## config.mk

```make
export PLATFORM = asap7
export DESIGN_NAME = simple_dual_port_sync_sram
export DESIGN_NICKNAME = d
export VERILOG_FILES = /design/src/rtl/simple_dual_port_sync_sram.sv
export SDC_FILE = /design/constraint.sdc
export NUM_CORES = 1
export LEC_CHECK = 0
export BUFFER_PORTS_ARGS = -buffer_cell BUFx2_ASAP7_75t_R
export CAP_MARGIN = 20
export CORE_ASPECT_RATIO = 2
export CORE_UTILIZATION = 42
export CORNER = WC
export CTS_BUF_LIST = BUFx4_ASAP7_75t_R
export DETAILED_ROUTE_END_ITERATION = 6
export PLACE_DENSITY = 0.61
export RECOVER_POWER = 100
export SYNTH_ARGS = -nofsm -noshare
export SYNTH_HDL_FRONTEND = slang
export SYNTH_SLANG_ARGS = --single-unit
```

## constraint.sdc

```tcl
# times in ps, capacitances in fF
create_clock -name clk -period 614 [get_ports clk]
set_input_delay 92.1 -clock clk [delete_from_list [all_inputs] [get_ports clk]]
set_output_delay 92.1 -clock clk [all_outputs]
set_load 1 [all_outputs]
```

## src/rtl/simple_dual_port_sync_sram.sv

```systemverilog
// simple_dual_port_sync_sram: one write port, one read port, shared clock.
// Per-byte write enables, write-first same-address bypass, registered reads
// with rd_lat (1 or 2) stages and an r_valid strobe. After reset a CLEAR
// sequence zeroes every word before traffic is accepted.
// Optional feature macro: SRAM_PARITY_EN (per-byte even parity, par_err out,
// inj_err in to corrupt stored parity).

// Per-byte-lane datapath: builds the stored lane (data plus optional parity)
// and applies the write-first bypass for the read port.
module simple_dual_port_sync_sram_lane (
  input  logic [7:0]    wr_byte,
`ifdef SRAM_PARITY_EN
  input  logic          inj,
  input  logic [8:0]    rd_lane,
  output logic [8:0]    wr_lane,
  output logic [8:0]    merged_lane,
`else
  input  logic [7:0]    rd_lane,
  output logic [7:0]    wr_lane,
  output logic [7:0]    merged_lane,
`endif
  input  logic          be,
  input  logic          bypass
);
  // Encode write lane; bypass only replaces bytes being written this cycle
  always_comb begin
`ifdef SRAM_PARITY_EN
    // Even parity bit, optionally inverted to fake a storage fault
    wr_lane = {(^wr_byte) ^ inj, wr_byte};
`else
    wr_lane = wr_byte;
`endif
    merged_lane = (bypass && be) ? wr_lane : rd_lane;
  end
endmodule

module simple_dual_port_sync_sram #(
  parameter int w      = 32,
  parameter int d      = 16,
  parameter int rd_lat = 1
) (
  input  logic                 clk,
  input  logic                 rst,
  input  logic                 w_en,
  input  logic [$clog2(d)-1:0] w_ad,
  input  logic [w/8-1:0]       w_be,
  input  logic [w-1:0]         data_in,
`ifdef SRAM_PARITY_EN
  input  logic                 inj_err,
  output logic                 par_err,
`endif
  input  logic                 r_en,
  input  logic [$clog2(d)-1:0] r_ad,
  output logic [w-1:0]         data_out,
  output logic                 r_valid,
  output logic                 init_done
);
`ifdef SRAM_PARITY_EN
  localparam int PW = 1;
`else
  localparam int PW = 0;
`endif
  localparam int NB = w / 8;
  localparam int AW = $clog2(d);
  localparam int LW = 8 + PW;

  typedef logic [NB-1:0][LW-1:0] word_t;
  typedef enum logic {S_CLEAR, S_RUN} state_e;

  generate
    if ((w % 8) != 0 || w < 8 || d < 2 || (1 << AW) != d || rd_lat < 1 || rd_lat > 2) begin : g_bad_param
      $error("simple_dual_port_sync_sram: illegal parameters");
    end
  endgenerate

  state_e        state_q, state_d;
  logic [AW-1:0] cnt_q, cnt_d;
  logic          init_done_q, init_done_d;

  word_t         mem [d];

  logic          clear, run, rd_fire, bypass;
  logic          mem_we;
  logic [AW-1:0] mem_wa;
  logic [NB-1:0] mem_wbe;
  word_t         mem_wd, lane_wr, rd_raw, rd_merged;

  logic [rd_lat:1] vld_pipe_q, vld_pipe_d;
  word_t           dat_pipe_q [1:rd_lat];
  word_t           dat_pipe_d [1:rd_lat];

  // Clear FSM next state: walk the counter over every address, then run
  always_comb begin
    state_d     = state_q;
    cnt_d       = cnt_q;
    init_done_d = init_done_q;
    case (state_q)
      S_CLEAR: begin
        cnt_d = cnt_q + 1'b1;
        if (cnt_q == AW'(d - 1)) begin
          state_d     = S_RUN;
          init_done_d = 1'b1;
          cnt_d       = '0;
        end
      end
      default: ;
    endcase
  end

  // FSM and counter registers
  always_ff @(posedge clk or posedge rst) begin
    if (rst) begin
      state_q     <= S_CLEAR;
      cnt_q       <= '0;
      init_done_q <= 1'b0;
    end else begin
      state_q     <= state_d;
      cnt_q       <= cnt_d;
      init_done_q <= init_done_d;
    end
  end

  assign clear   = (state_q == S_CLEAR);
  assign run     = (state_q == S_RUN);
  assign rd_fire = run && r_en;
  assign bypass  = run && w_en && (w_ad == r_ad);
  assign rd_raw  = mem[r_ad];

  generate
    for (genvar k = 0; k < NB; k++) begin : g_lane
      simple_dual_port_sync_sram_lane u_lane (
        .wr_byte     (data_in[8*k +: 8]),
`ifdef SRAM_PARITY_EN
        .inj         (inj_err),
`endif
        .rd_lane     (rd_raw[k]),
        .wr_lane     (lane_wr[k]),
        .merged_lane (rd_merged[k]),
        .be          (w_be[k]),
        .bypass      (bypass)
      );
    end
  endgenerate

  // Array write port: clear sequence owns it during CLEAR (zero data and
  // zero parity, which is correct even parity for a zero byte)
  always_comb begin
    mem_we  = 1'b0;
    mem_wa  = w_ad;
    mem_wbe = w_be;
    mem_wd  = lane_wr;
    if (clear) begin
      mem_we  = 1'b1;
      mem_wa  = cnt_q;
      mem_wbe = '1;
      mem_wd  = '0;
    end else if (w_en) begin
      mem_we  = 1'b1;
    end
  end

  // Storage array; deliberately no reset so contents are never touched asynchronously
  always_ff @(posedge clk) begin
    if (mem_we) begin
      for (int k = 0; k < NB; k++) begin
        if (mem_wbe[k]) mem[mem_wa][k] <= mem_wd[k];
      end
    end
  end

  // Read pipeline next state: each stage loads only when a read moves into it,
  // so the output stage holds its last result between reads
  always_comb begin
    vld_pipe_d    = '0;
    dat_pipe_d    = dat_pipe_q;
    vld_pipe_d[1] = rd_fire;
    if (rd_fire) dat_pipe_d[1] = rd_merged;
    for (int k = 2; k <= rd_lat; k++) begin
      vld_pipe_d[k] = vld_pipe_q[k-1];
      if (vld_pipe_q[k-1]) dat_pipe_d[k] = dat_pipe_q[k-1];
    end
  end

  // Read pipeline registers, flushed on reset
  always_ff @(posedge clk or posedge rst) begin
    if (rst) begin
      vld_pipe_q <= '0;
      for (int k = 1; k <= rd_lat; k++) dat_pipe_q[k] <= '0;
    end else begin
      vld_pipe_q <= vld_pipe_d;
      for (int k = 1; k <= rd_lat; k++) dat_pipe_q[k] <= dat_pipe_d[k];
    end
  end

  // Output unpacking (and parity check on the final stage)
  always_comb begin
    for (int k = 0; k < NB; k++) data_out[8*k +: 8] = dat_pipe_q[rd_lat][k][7:0];
    r_valid   = vld_pipe_q[rd_lat];
    init_done = init_done_q;
`ifdef SRAM_PARITY_EN
    par_err = 1'b0;
    for (int k = 0; k < NB; k++) begin
      if (^dat_pipe_q[rd_lat][k]) par_err = vld_pipe_q[rd_lat];
    end
`endif
  end
endmodule

```

==> impl_metrics.ini, run 1 <==
[placed_design]
dp_hpwl_microns = 5210
dp_slack_ps = 31.1
postPlaceCellArea_sq_um = 385
place_inst = 3269
portBuffers = 81
place_congestion = 0.557

[timing]
timing.final.hold_violations = 0
slew_violations = 26
fin_skew_ps = 14.5
rsz0062_at_grt = false
worst_slew_pin_slew_ps = 373
max_freq_mhz = 1660
setup_viol = 0
timing.final.crit_share_pct = 98.0
finalCriticalPeriod_ps = 602
worst_slack_ps = 12.0
fin_tns_setup_ps = 0
relSlewSlack_pct = -16.5

[die]
rows = 158
start_util_pct = 42.2
die_x_microns = 23.4
ios = 82
core_area_sq_um = 910
die-height_microns = 44.8
dieArea_sq_mm = 0.00105

[logic_synthesis]
ys_seq_area_share_pct = 42.7
ys_warn_count = 1
yosysUniqueCellTypes = 30
synth_cells = 3025
synth_area_sq_um = 384
syn_area_per_cell_sq_um = 0.127
yosys_register_bits = 551

[status]
outcome = complete, but fails checks
violations = slew limit

[power_and_ir_drop]
power_mw = 2.21
leakagePower_nw = 4500
ir_worst_vdd_mv = 2.35
powerDensity_mw_per_mm2 = 5460

[route]
wl_per_cell_microns = 2.40
ant_nets = 0
vias_per_cell = 7.39
drc_errors = 0
firstDrtPassIters = 6
drtIter0Drc = 754
drt-total-wl_microns = 8380
vias = 25811

[worst_setup_path]
required_ps = 763
cp_max_fo = 16
end_kind = flop
cp.arrival_ps = 751
cp-start-kind = flop
worstSetupPathType = reg2reg

[global_route]
track_usage_pct = 9.41
grt_max_degree = 67
grt_pass1_vias = 23055
overflow = 0
grt_pass1_wl_microns = 12700

[clock_network]
clock_latency_ps = 163
h-tree-depth = 3
cts_tree = built
cts.sinks = 551
cts_buffers = 93
cts_setup_buffers = 0
cts_resized = 0
ctsRootBufferMaster = BUFx4
cts.clk_slew.worst_paths_ps = 29
cts_max_path_buffers = 3

[finish]
final_cells = 3494
final_common_cell = DFFHQNx1
drive_above_1_share_pct = 31.9
design_area_sq_um = 405
layout_common_cells = 512 x DFFHQNx1, 422 x NAND2x1, 380 x AO21x1, 331 x NOR2x1, 307 x INVx1
fillCellCount = 4625
nets = 3165
area_growth_pct = 5.40
n_antenna_cell = 0

[flow_run]
maxCapViolCount = 0

[worst_hold_path]
hold_class = in2reg
==> metal layers <==
layer,track usage [%],share of wire [%],vias to the layer above,wire (microns)
M3,19.1,48,1246,4030
M4,2.30,9.3,133,777
M7,0,0,-,0
M6,0,0,0,0
M2,22.8,41,14185,3450
M1,-,-,10247,-
M5,1.59,1.5,0,122
==> cell families after synthesis <==
kind of cell,synth area share [%]
xor gates and xnor gates,0.209
buffers and inverters,10.2
DFF,42.7
other,0.0114
AOI/OAI and AO/OA,25.2
and+or+nand+nor,21.7
==> report_power, final <==
group | leakage (nW) | internal, mW | switching (mW) | total, mW
clock network | 242 | 0.321 | 0.297 | 0.618
logic | 2700 | 0.265 | 0.183 | 0.451
registers | 1560 | 1.04 | 0.0968 | 1.14
==> state kept, by name, indices dropped and copies added, names as in the netlist <==
signal / flops
run: 1
init_done: 1
r_valid: 1
cnt_q: 4
mem: 512
data_out: 32
==> critical path: stages, from the launching register on <==
cell and delay, ps:
DFFASRHQNx1 118, BUFx2 69, NOR2x1 35, AO32x1 147, AND3x1 96, BUFx3 60, NOR2x1 23, AO21x1 34
==> final timing paths <==
path / startpoint / endpoint / slack, ps / cells after the start
max in group asynchronous: rst / data_out[27] / 321 / 5
max: run / mem[9][7] / 12 / 7
min in group asynchronous: rst / data_out[15] / 80 / 4
min reg2reg: data_out[30] / data_out[30] / 95 / 1
min: data_in[30] / data_out[30] / 17 / 5
max reg2reg: run / mem[9][7] / 12 / 7
==> repair_timing <==
item	CTS	global route
endpoints found under the hold margin	56	3
setup endpoints to repair	0	0
hold buffers	66	3
==> stage by stage <==
step                hold slack (ps)  utilization [%]
floorplan                      90.5                -
global placement               96.0             42.3
detailed placement             93.8             42.3
CTS                            4.53             44.5
global route                   1.49             44.5
finish                         16.6             44.5
==> cell type report <==
cell class	instances	area (sq um)	area share (%)
clock buffer	140	14.3	3.53
clock inverter	16	0.933	0.230
inverter	309	13.6	3.36
multi-input combinational	1862	181	44.6
sequential	551	164	40.5
tap	316	9.21	2.28
tie	39	1.71	0.421
timing repair buffer	261	20.5	5.05
==> synthesized netlist by cell type <==
cell / count / area (sq um)
BUFx3: 118 / 10.3
XNOR2x2: 5 / 0.802
BUFx4f: 12 / 1.40
INVx1: 308 / 13.5
AND4x1: 32 / 3.27
AND2x4: 1 / 0.146
OR2x2: 8 / 0.700
AO32x1: 5 / 0.583
AND2x2: 69 / 6.04
OA211x2: 272 / 31.7
AND3x1: 45 / 3.94
DFFASRHQNx1: 39 / 14.8
AO21x1: 380 / 33.2
NOR2x1: 331 / 29.0
NAND2x1: 422 / 36.9
BUFx2: 162 / 11.8
OA222x2: 9 / 1.57
AOI221x1: 8 / 1.63
BUFx6f: 3 / 0.437
DFFHQNx1: 512 / 149
AO31x2: 3 / 0.700
BUFx12f: 7 / 1.84
AOI21x1: 8 / 0.933
OA33x2: 64 / 9.33
TIEHIx1: 1 / 0.0437
OR3x1: 32 / 2.80
AOI22x1: 2 / 0.292
INVx4: 1 / 0.0875
OA21x2: 163 / 16.6
NOR3x1: 3 / 0.481
No activity file was read; power rests on OpenSTA's default activity.
==> run 2: changes to the inputs <==
clock period = 670 ps   (was 614 ps; I/O delays follow)
==> run 2 against run 1 <==
  * The flow still finishes with violations (slew limit)
  * Sequential share of layout area is 0.24 points higher
  * Maximum frequency is 4.7% lower
  * Non-clock buffer count is 33 lower
  * Die area stayed put
  * Critical endpoint is now mem[0][13]
==> impl_metrics.ini, run 2 (synthesized netlist as in run 1, its figures left out) <==
[route]
wl_m3_microns = 3990
m4_length_microns = 763
drc_errors = 0
firstDrtPassIters = 4
vias = 26005
drtIter0Drc = 702
drt-total-wl_microns = 8340
ant_nets = 0
wl_m2_microns = 3420
wl_per_cell_microns = 2.41
vias_per_cell = 7.50

[die]
core_area_sq_um = 910
dieArea_sq_mm = 0.00105
start_util_pct = 42.2
rows = 158
die-height_microns = 44.8
die_x_microns = 23.4
ios = 82

[clock_network]
h-tree-depth = 3
cts_buffers = 93
hold_buffers = 48
cts_max_path_buffers = 3
cts_tree = built
cts_resized = 0
ctsRootBufferMaster = BUFx4
clock_latency_ps = 165
cts.clk_slew.worst_paths_ps = 28
cts_setup_buffers = 0
cts.sinks = 551

[timing]
worst_slew_pin_slew_ps = 371
fin_tns_setup_ps = 0
rsz0062_at_grt = false
max_freq_mhz = 1580
relSlewSlack_pct = -16.0
timing.final.crit_share_pct = 94.3
fin_skew_ps = 13.1
timing.final.hold_violations = 0
slew_violations = 25
setup_viol = 0
finalCriticalPeriod_ps = 632

[global_route]
overflow = 0
grt_pass1_vias = 23091
grt_max_degree = 67
track_usage_pct = 9.37
grt_pass1_wl_microns = 12700

[finish]
utilization_pct = 44.2
design_area_sq_um = 403
fillCellCount = 4530
final_common_cell = DFFHQNx1
layout_common_cells = 512 x DFFHQNx1, 422 x NAND2x1, 379 x AO21x1, 331 x NOR2x1, 307 x INVx1
drive_above_1_share_pct = 31.3
largest_reg_flops = 512
nets = 3132
n_antenna_cell = 0
area_growth_pct = 4.78
largest_register = mem

[worst_setup_path]
required_ps = 807
cp.arrival_ps = 769
cp-start-kind = flop
end_kind = flop
cp_max_fo = 21
worstSetupPathType = reg2reg

[worst_hold_path]
hold_class = in2reg

[status]
outcome = complete, but fails checks
violations = slew limit

[placed_design]
place_congestion = 0.554
postPlaceCellArea_sq_um = 382
dp_hpwl_microns = 5090
portBuffers = 81

[power_and_ir_drop]
power_mw = 2.03
ir_worst_vdd_mv = 2.07
powerDensity_mw_per_mm2 = 5050
leakagePower_nw = 4440

[flow_run]
maxCapViolCount = 0
[run 2: report_power, final]
part	internal [mW]	switching [mW]	total [mW]
Clock	0.294	0.279	0.573
Combinational	0.242	0.166	0.410
Sequential	0.957	0.0890	1.05
Total	1.49	0.534	2.03
[run 2: path summary, 6_finish.rpt]
check | from | end | slack [ps] | depth (start not counted)
worst max register to register | run | mem[0][13] | 38 | 6
worst max-delay path | run | mem[0][13] | 38 | 6
min in group asynchronous | rst | data_out[16] | 88 | 4
worst min register to register | data_out[27] | data_out[27] | 97 | 1
max in group asynchronous | rst | cnt_q[3] | 362 | 5
worst min-delay path | data_in[24] | data_out[24] | 23 | 5
[run 2: through the flow]
stage,hold WS [ps],instances,worst slack (ps)
2_1_floorplan,90.5,3063,178
3_3_place_gp,95.3,3239,58.3
3_5_place_dp,96.0,3239,55.4
4_1_cts,0.183,3450,49.7
5_1_grt,4.13,3468,19.5
6_report,23.2,3468,38.2
[run 2: routing by layer]
metal  part of all wire (%)  vias up  GRT usage [%]
M7                        0        -              0
M6                        0        0              0
M5                      2.0        2           1.88
M4                      9.1      169           2.64
M3                       48     1232           18.8
M2                       41    14414           22.3
M1                        -    10188              -
[run 2: final cells by class]
class / instances / area, sq um / share of cell area, %
Multi-Input combinational cell: 1862 / 181 / 44.9
Sequential cell: 551 / 164 / 40.8
Timing Repair Buffer: 228 / 17.7 / 4.39
Clock buffer: 139 / 14.2 / 3.52
Inverter: 309 / 13.6 / 3.38
Tap cell: 316 / 9.21 / 2.29
Tie cell: 39 / 1.71 / 0.424
Clock inverter: 24 / 1.43 / 0.355
[run 2: critical path, stage by stage, from the launching register on]
cell and delay (ps):
DFFASRHQNx1 108, BUFx2 68, AND3x1 57, AO21x1 156
BUFx2 121, AND4x1 62, AO21x1 28
==> run 3: changes to the inputs <==
clock period = 615 ps   (was 670 ps; I/O delays follow)
==> run 3 against run 2 <==
  * The run still ends with slew limit unresolved
  * Register-to-register slack worse by 17 ps
  * Sequential power up 9%
  * Critical path type unchanged
  * Utilization grew 0.29 points
  * Sequential share of layout area shrank 0.27 points
  * Sequential cell count unchanged
==> impl_metrics.ini, run 3 (synthesized netlist as in run 1, its figures left out) <==
[die]
ios = 82
dieArea_sq_mm = 0.00105
rows = 158
start_util_pct = 42.2
die_x_microns = 23.4
core_area_sq_um = 910
die-height_microns = 44.8

[power_and_ir_drop]
leakagePower_nw = 4510
ir_worst_vdd_mv = 2.19
powerDensity_mw_per_mm2 = 5440

[finish]
layout_common_cells = 512 x DFFHQNx1, 422 x NAND2x1, 378 x AO21x1, 331 x NOR2x1, 307 x INVx1
largest_register = mem
drive_above_1_share_pct = 32.0
nets = 3163
final_common_cell = DFFHQNx1
n_antenna_cell = 0
area_growth_pct = 5.47
utilization_pct = 44.5
largest_reg_flops = 512

[global_route]
track_usage_pct = 9.30
overflow = 0
grt_pass1_vias = 22777
grt_pass1_wl_microns = 12600
grt_max_degree = 71

[clock_network]
cts.sinks = 551
h-tree-depth = 3
cts.clk_slew.worst_paths_ps = 29
cts_setup_buffers = 0
clock_latency_ps = 164
cts_max_path_buffers = 3
cts_buffers = 91
ctsRootBufferMaster = BUFx4
cts_tree = built

[route]
firstDrtPassIters = 5
vias = 25892
drtIter0Drc = 760
m4_length_microns = 780
ant_nets = 0
drt-total-wl_microns = 8300
vias_per_cell = 7.41
drc_errors = 0
wl_per_cell_microns = 2.37
wl_m2_microns = 3390
wl_m3_microns = 3980

[timing]
fin_skew_ps = 14.6
worst_slew_pin_slew_ps = 388
relSlewSlack_pct = -21.2
rsz0062_at_grt = false
slew_violations = 27
timing.final.crit_share_pct = 96.6
timing.final.hold_violations = 0
finalCriticalPeriod_ps = 594
fin_tns_setup_ps = 0
max_freq_mhz = 1680
setup_viol = 0

[placed_design]
portBuffers = 81
place_congestion = 0.566
dp_hpwl_microns = 5190

[worst_setup_path]
worstSetupPathType = reg2reg
cp_max_fo = 12
reg2reg_slack_ps = 21
r2r_end = data_out[1]
cp.arrival_ps = 724
required_ps = 745
r2r_start = run
cp-start-kind = flop
reg2reg_depth = 7
end_kind = flop

[worst_hold_path]
worstHoldStart = data_in[30]
hold_class = in2reg
whs_path_depth = 5
hold_path_end = data_out[30]

[flow_run]
maxCapViolCount = 0

[status]
outcome = complete, but fails checks
violations = slew limit
==> run 3: final cells by class <==
type                       instances  area, sq um
clock buffer                     139         14.2
clock inverter                    18         1.08
fill                            4545          505
inverter                         309         13.6
multi-input combinational       1862          181
sequential                       551          164
tap                              316         9.21
tie                               39         1.71
timing repair buffer             261         20.7
==> run 3: routing by layer <==
| metal | up-vias | track usage (%) | share of wire, % |
|---|---|---|---|
| M7 | - | 0 | 0 |
| M4 | 142 | 2.50 | 9.4 |
| M5 | 2 | 1.69 | 1.7 |
| M3 | 1232 | 18.7 | 48 |
| M2 | 14270 | 22.5 | 41 |
| M6 | 0 | 0 | 0.012 |
| M1 | 10246 | - | - |
==> run 3: per-stage QoR <==
stage               std cells  hold WS, ps  total power, mW  setup slack, ps  area [sq um]
finish                   3495         17.2             2.21             21.1           405
global route             3495         1.46             2.28             9.85           405
CTS                      3495         4.53             2.21             13.1           406
detailed placement       3272         96.3             1.61             22.2           386
global placement         3272         96.4             1.61             28.9           386
floorplan                3063         90.5             1.56              123           386
==> run 3: power by group <==
group / leakage, nW / switching (mW) / internal (mW)
sequential: 1560 / 0.0965 / 1.04
combinational: 2700 / 0.182 / 0.265
clock: 243 / 0.296 / 0.319
==> run 3: worst max path at each step <==
stage                    to      from  slack, ps  cells past startpoint
2_1_floorplan  data_out[11]  cnt_q[2]        123                      8
3_3_place_gp   data_out[27]       run         29                      7
3_5_place_dp   data_out[27]       run         22                      7
4_1_cts        data_out[27]       run         13                      7
5_1_grt        data_out[21]       run         10                      7
6_report        data_out[1]       run         21                      7
==> run 3: timing repair <==
item | CTS | global route
gates resized for setup | 0 | 2
endpoints found under the hold margin | 57 | 0
setup endpoints to repair | 0 | 17
hold buffers | 66 | 0
==> run 3: worst max-delay path: stages (launching register included) <==
cell and delay [ps]:
DFFASRHQNx1 131, BUFx2 74, AND2x2 53, OA21x2 38, OA222x2 68, AND3x1 58
NAND2x1 70, OA222x2 66
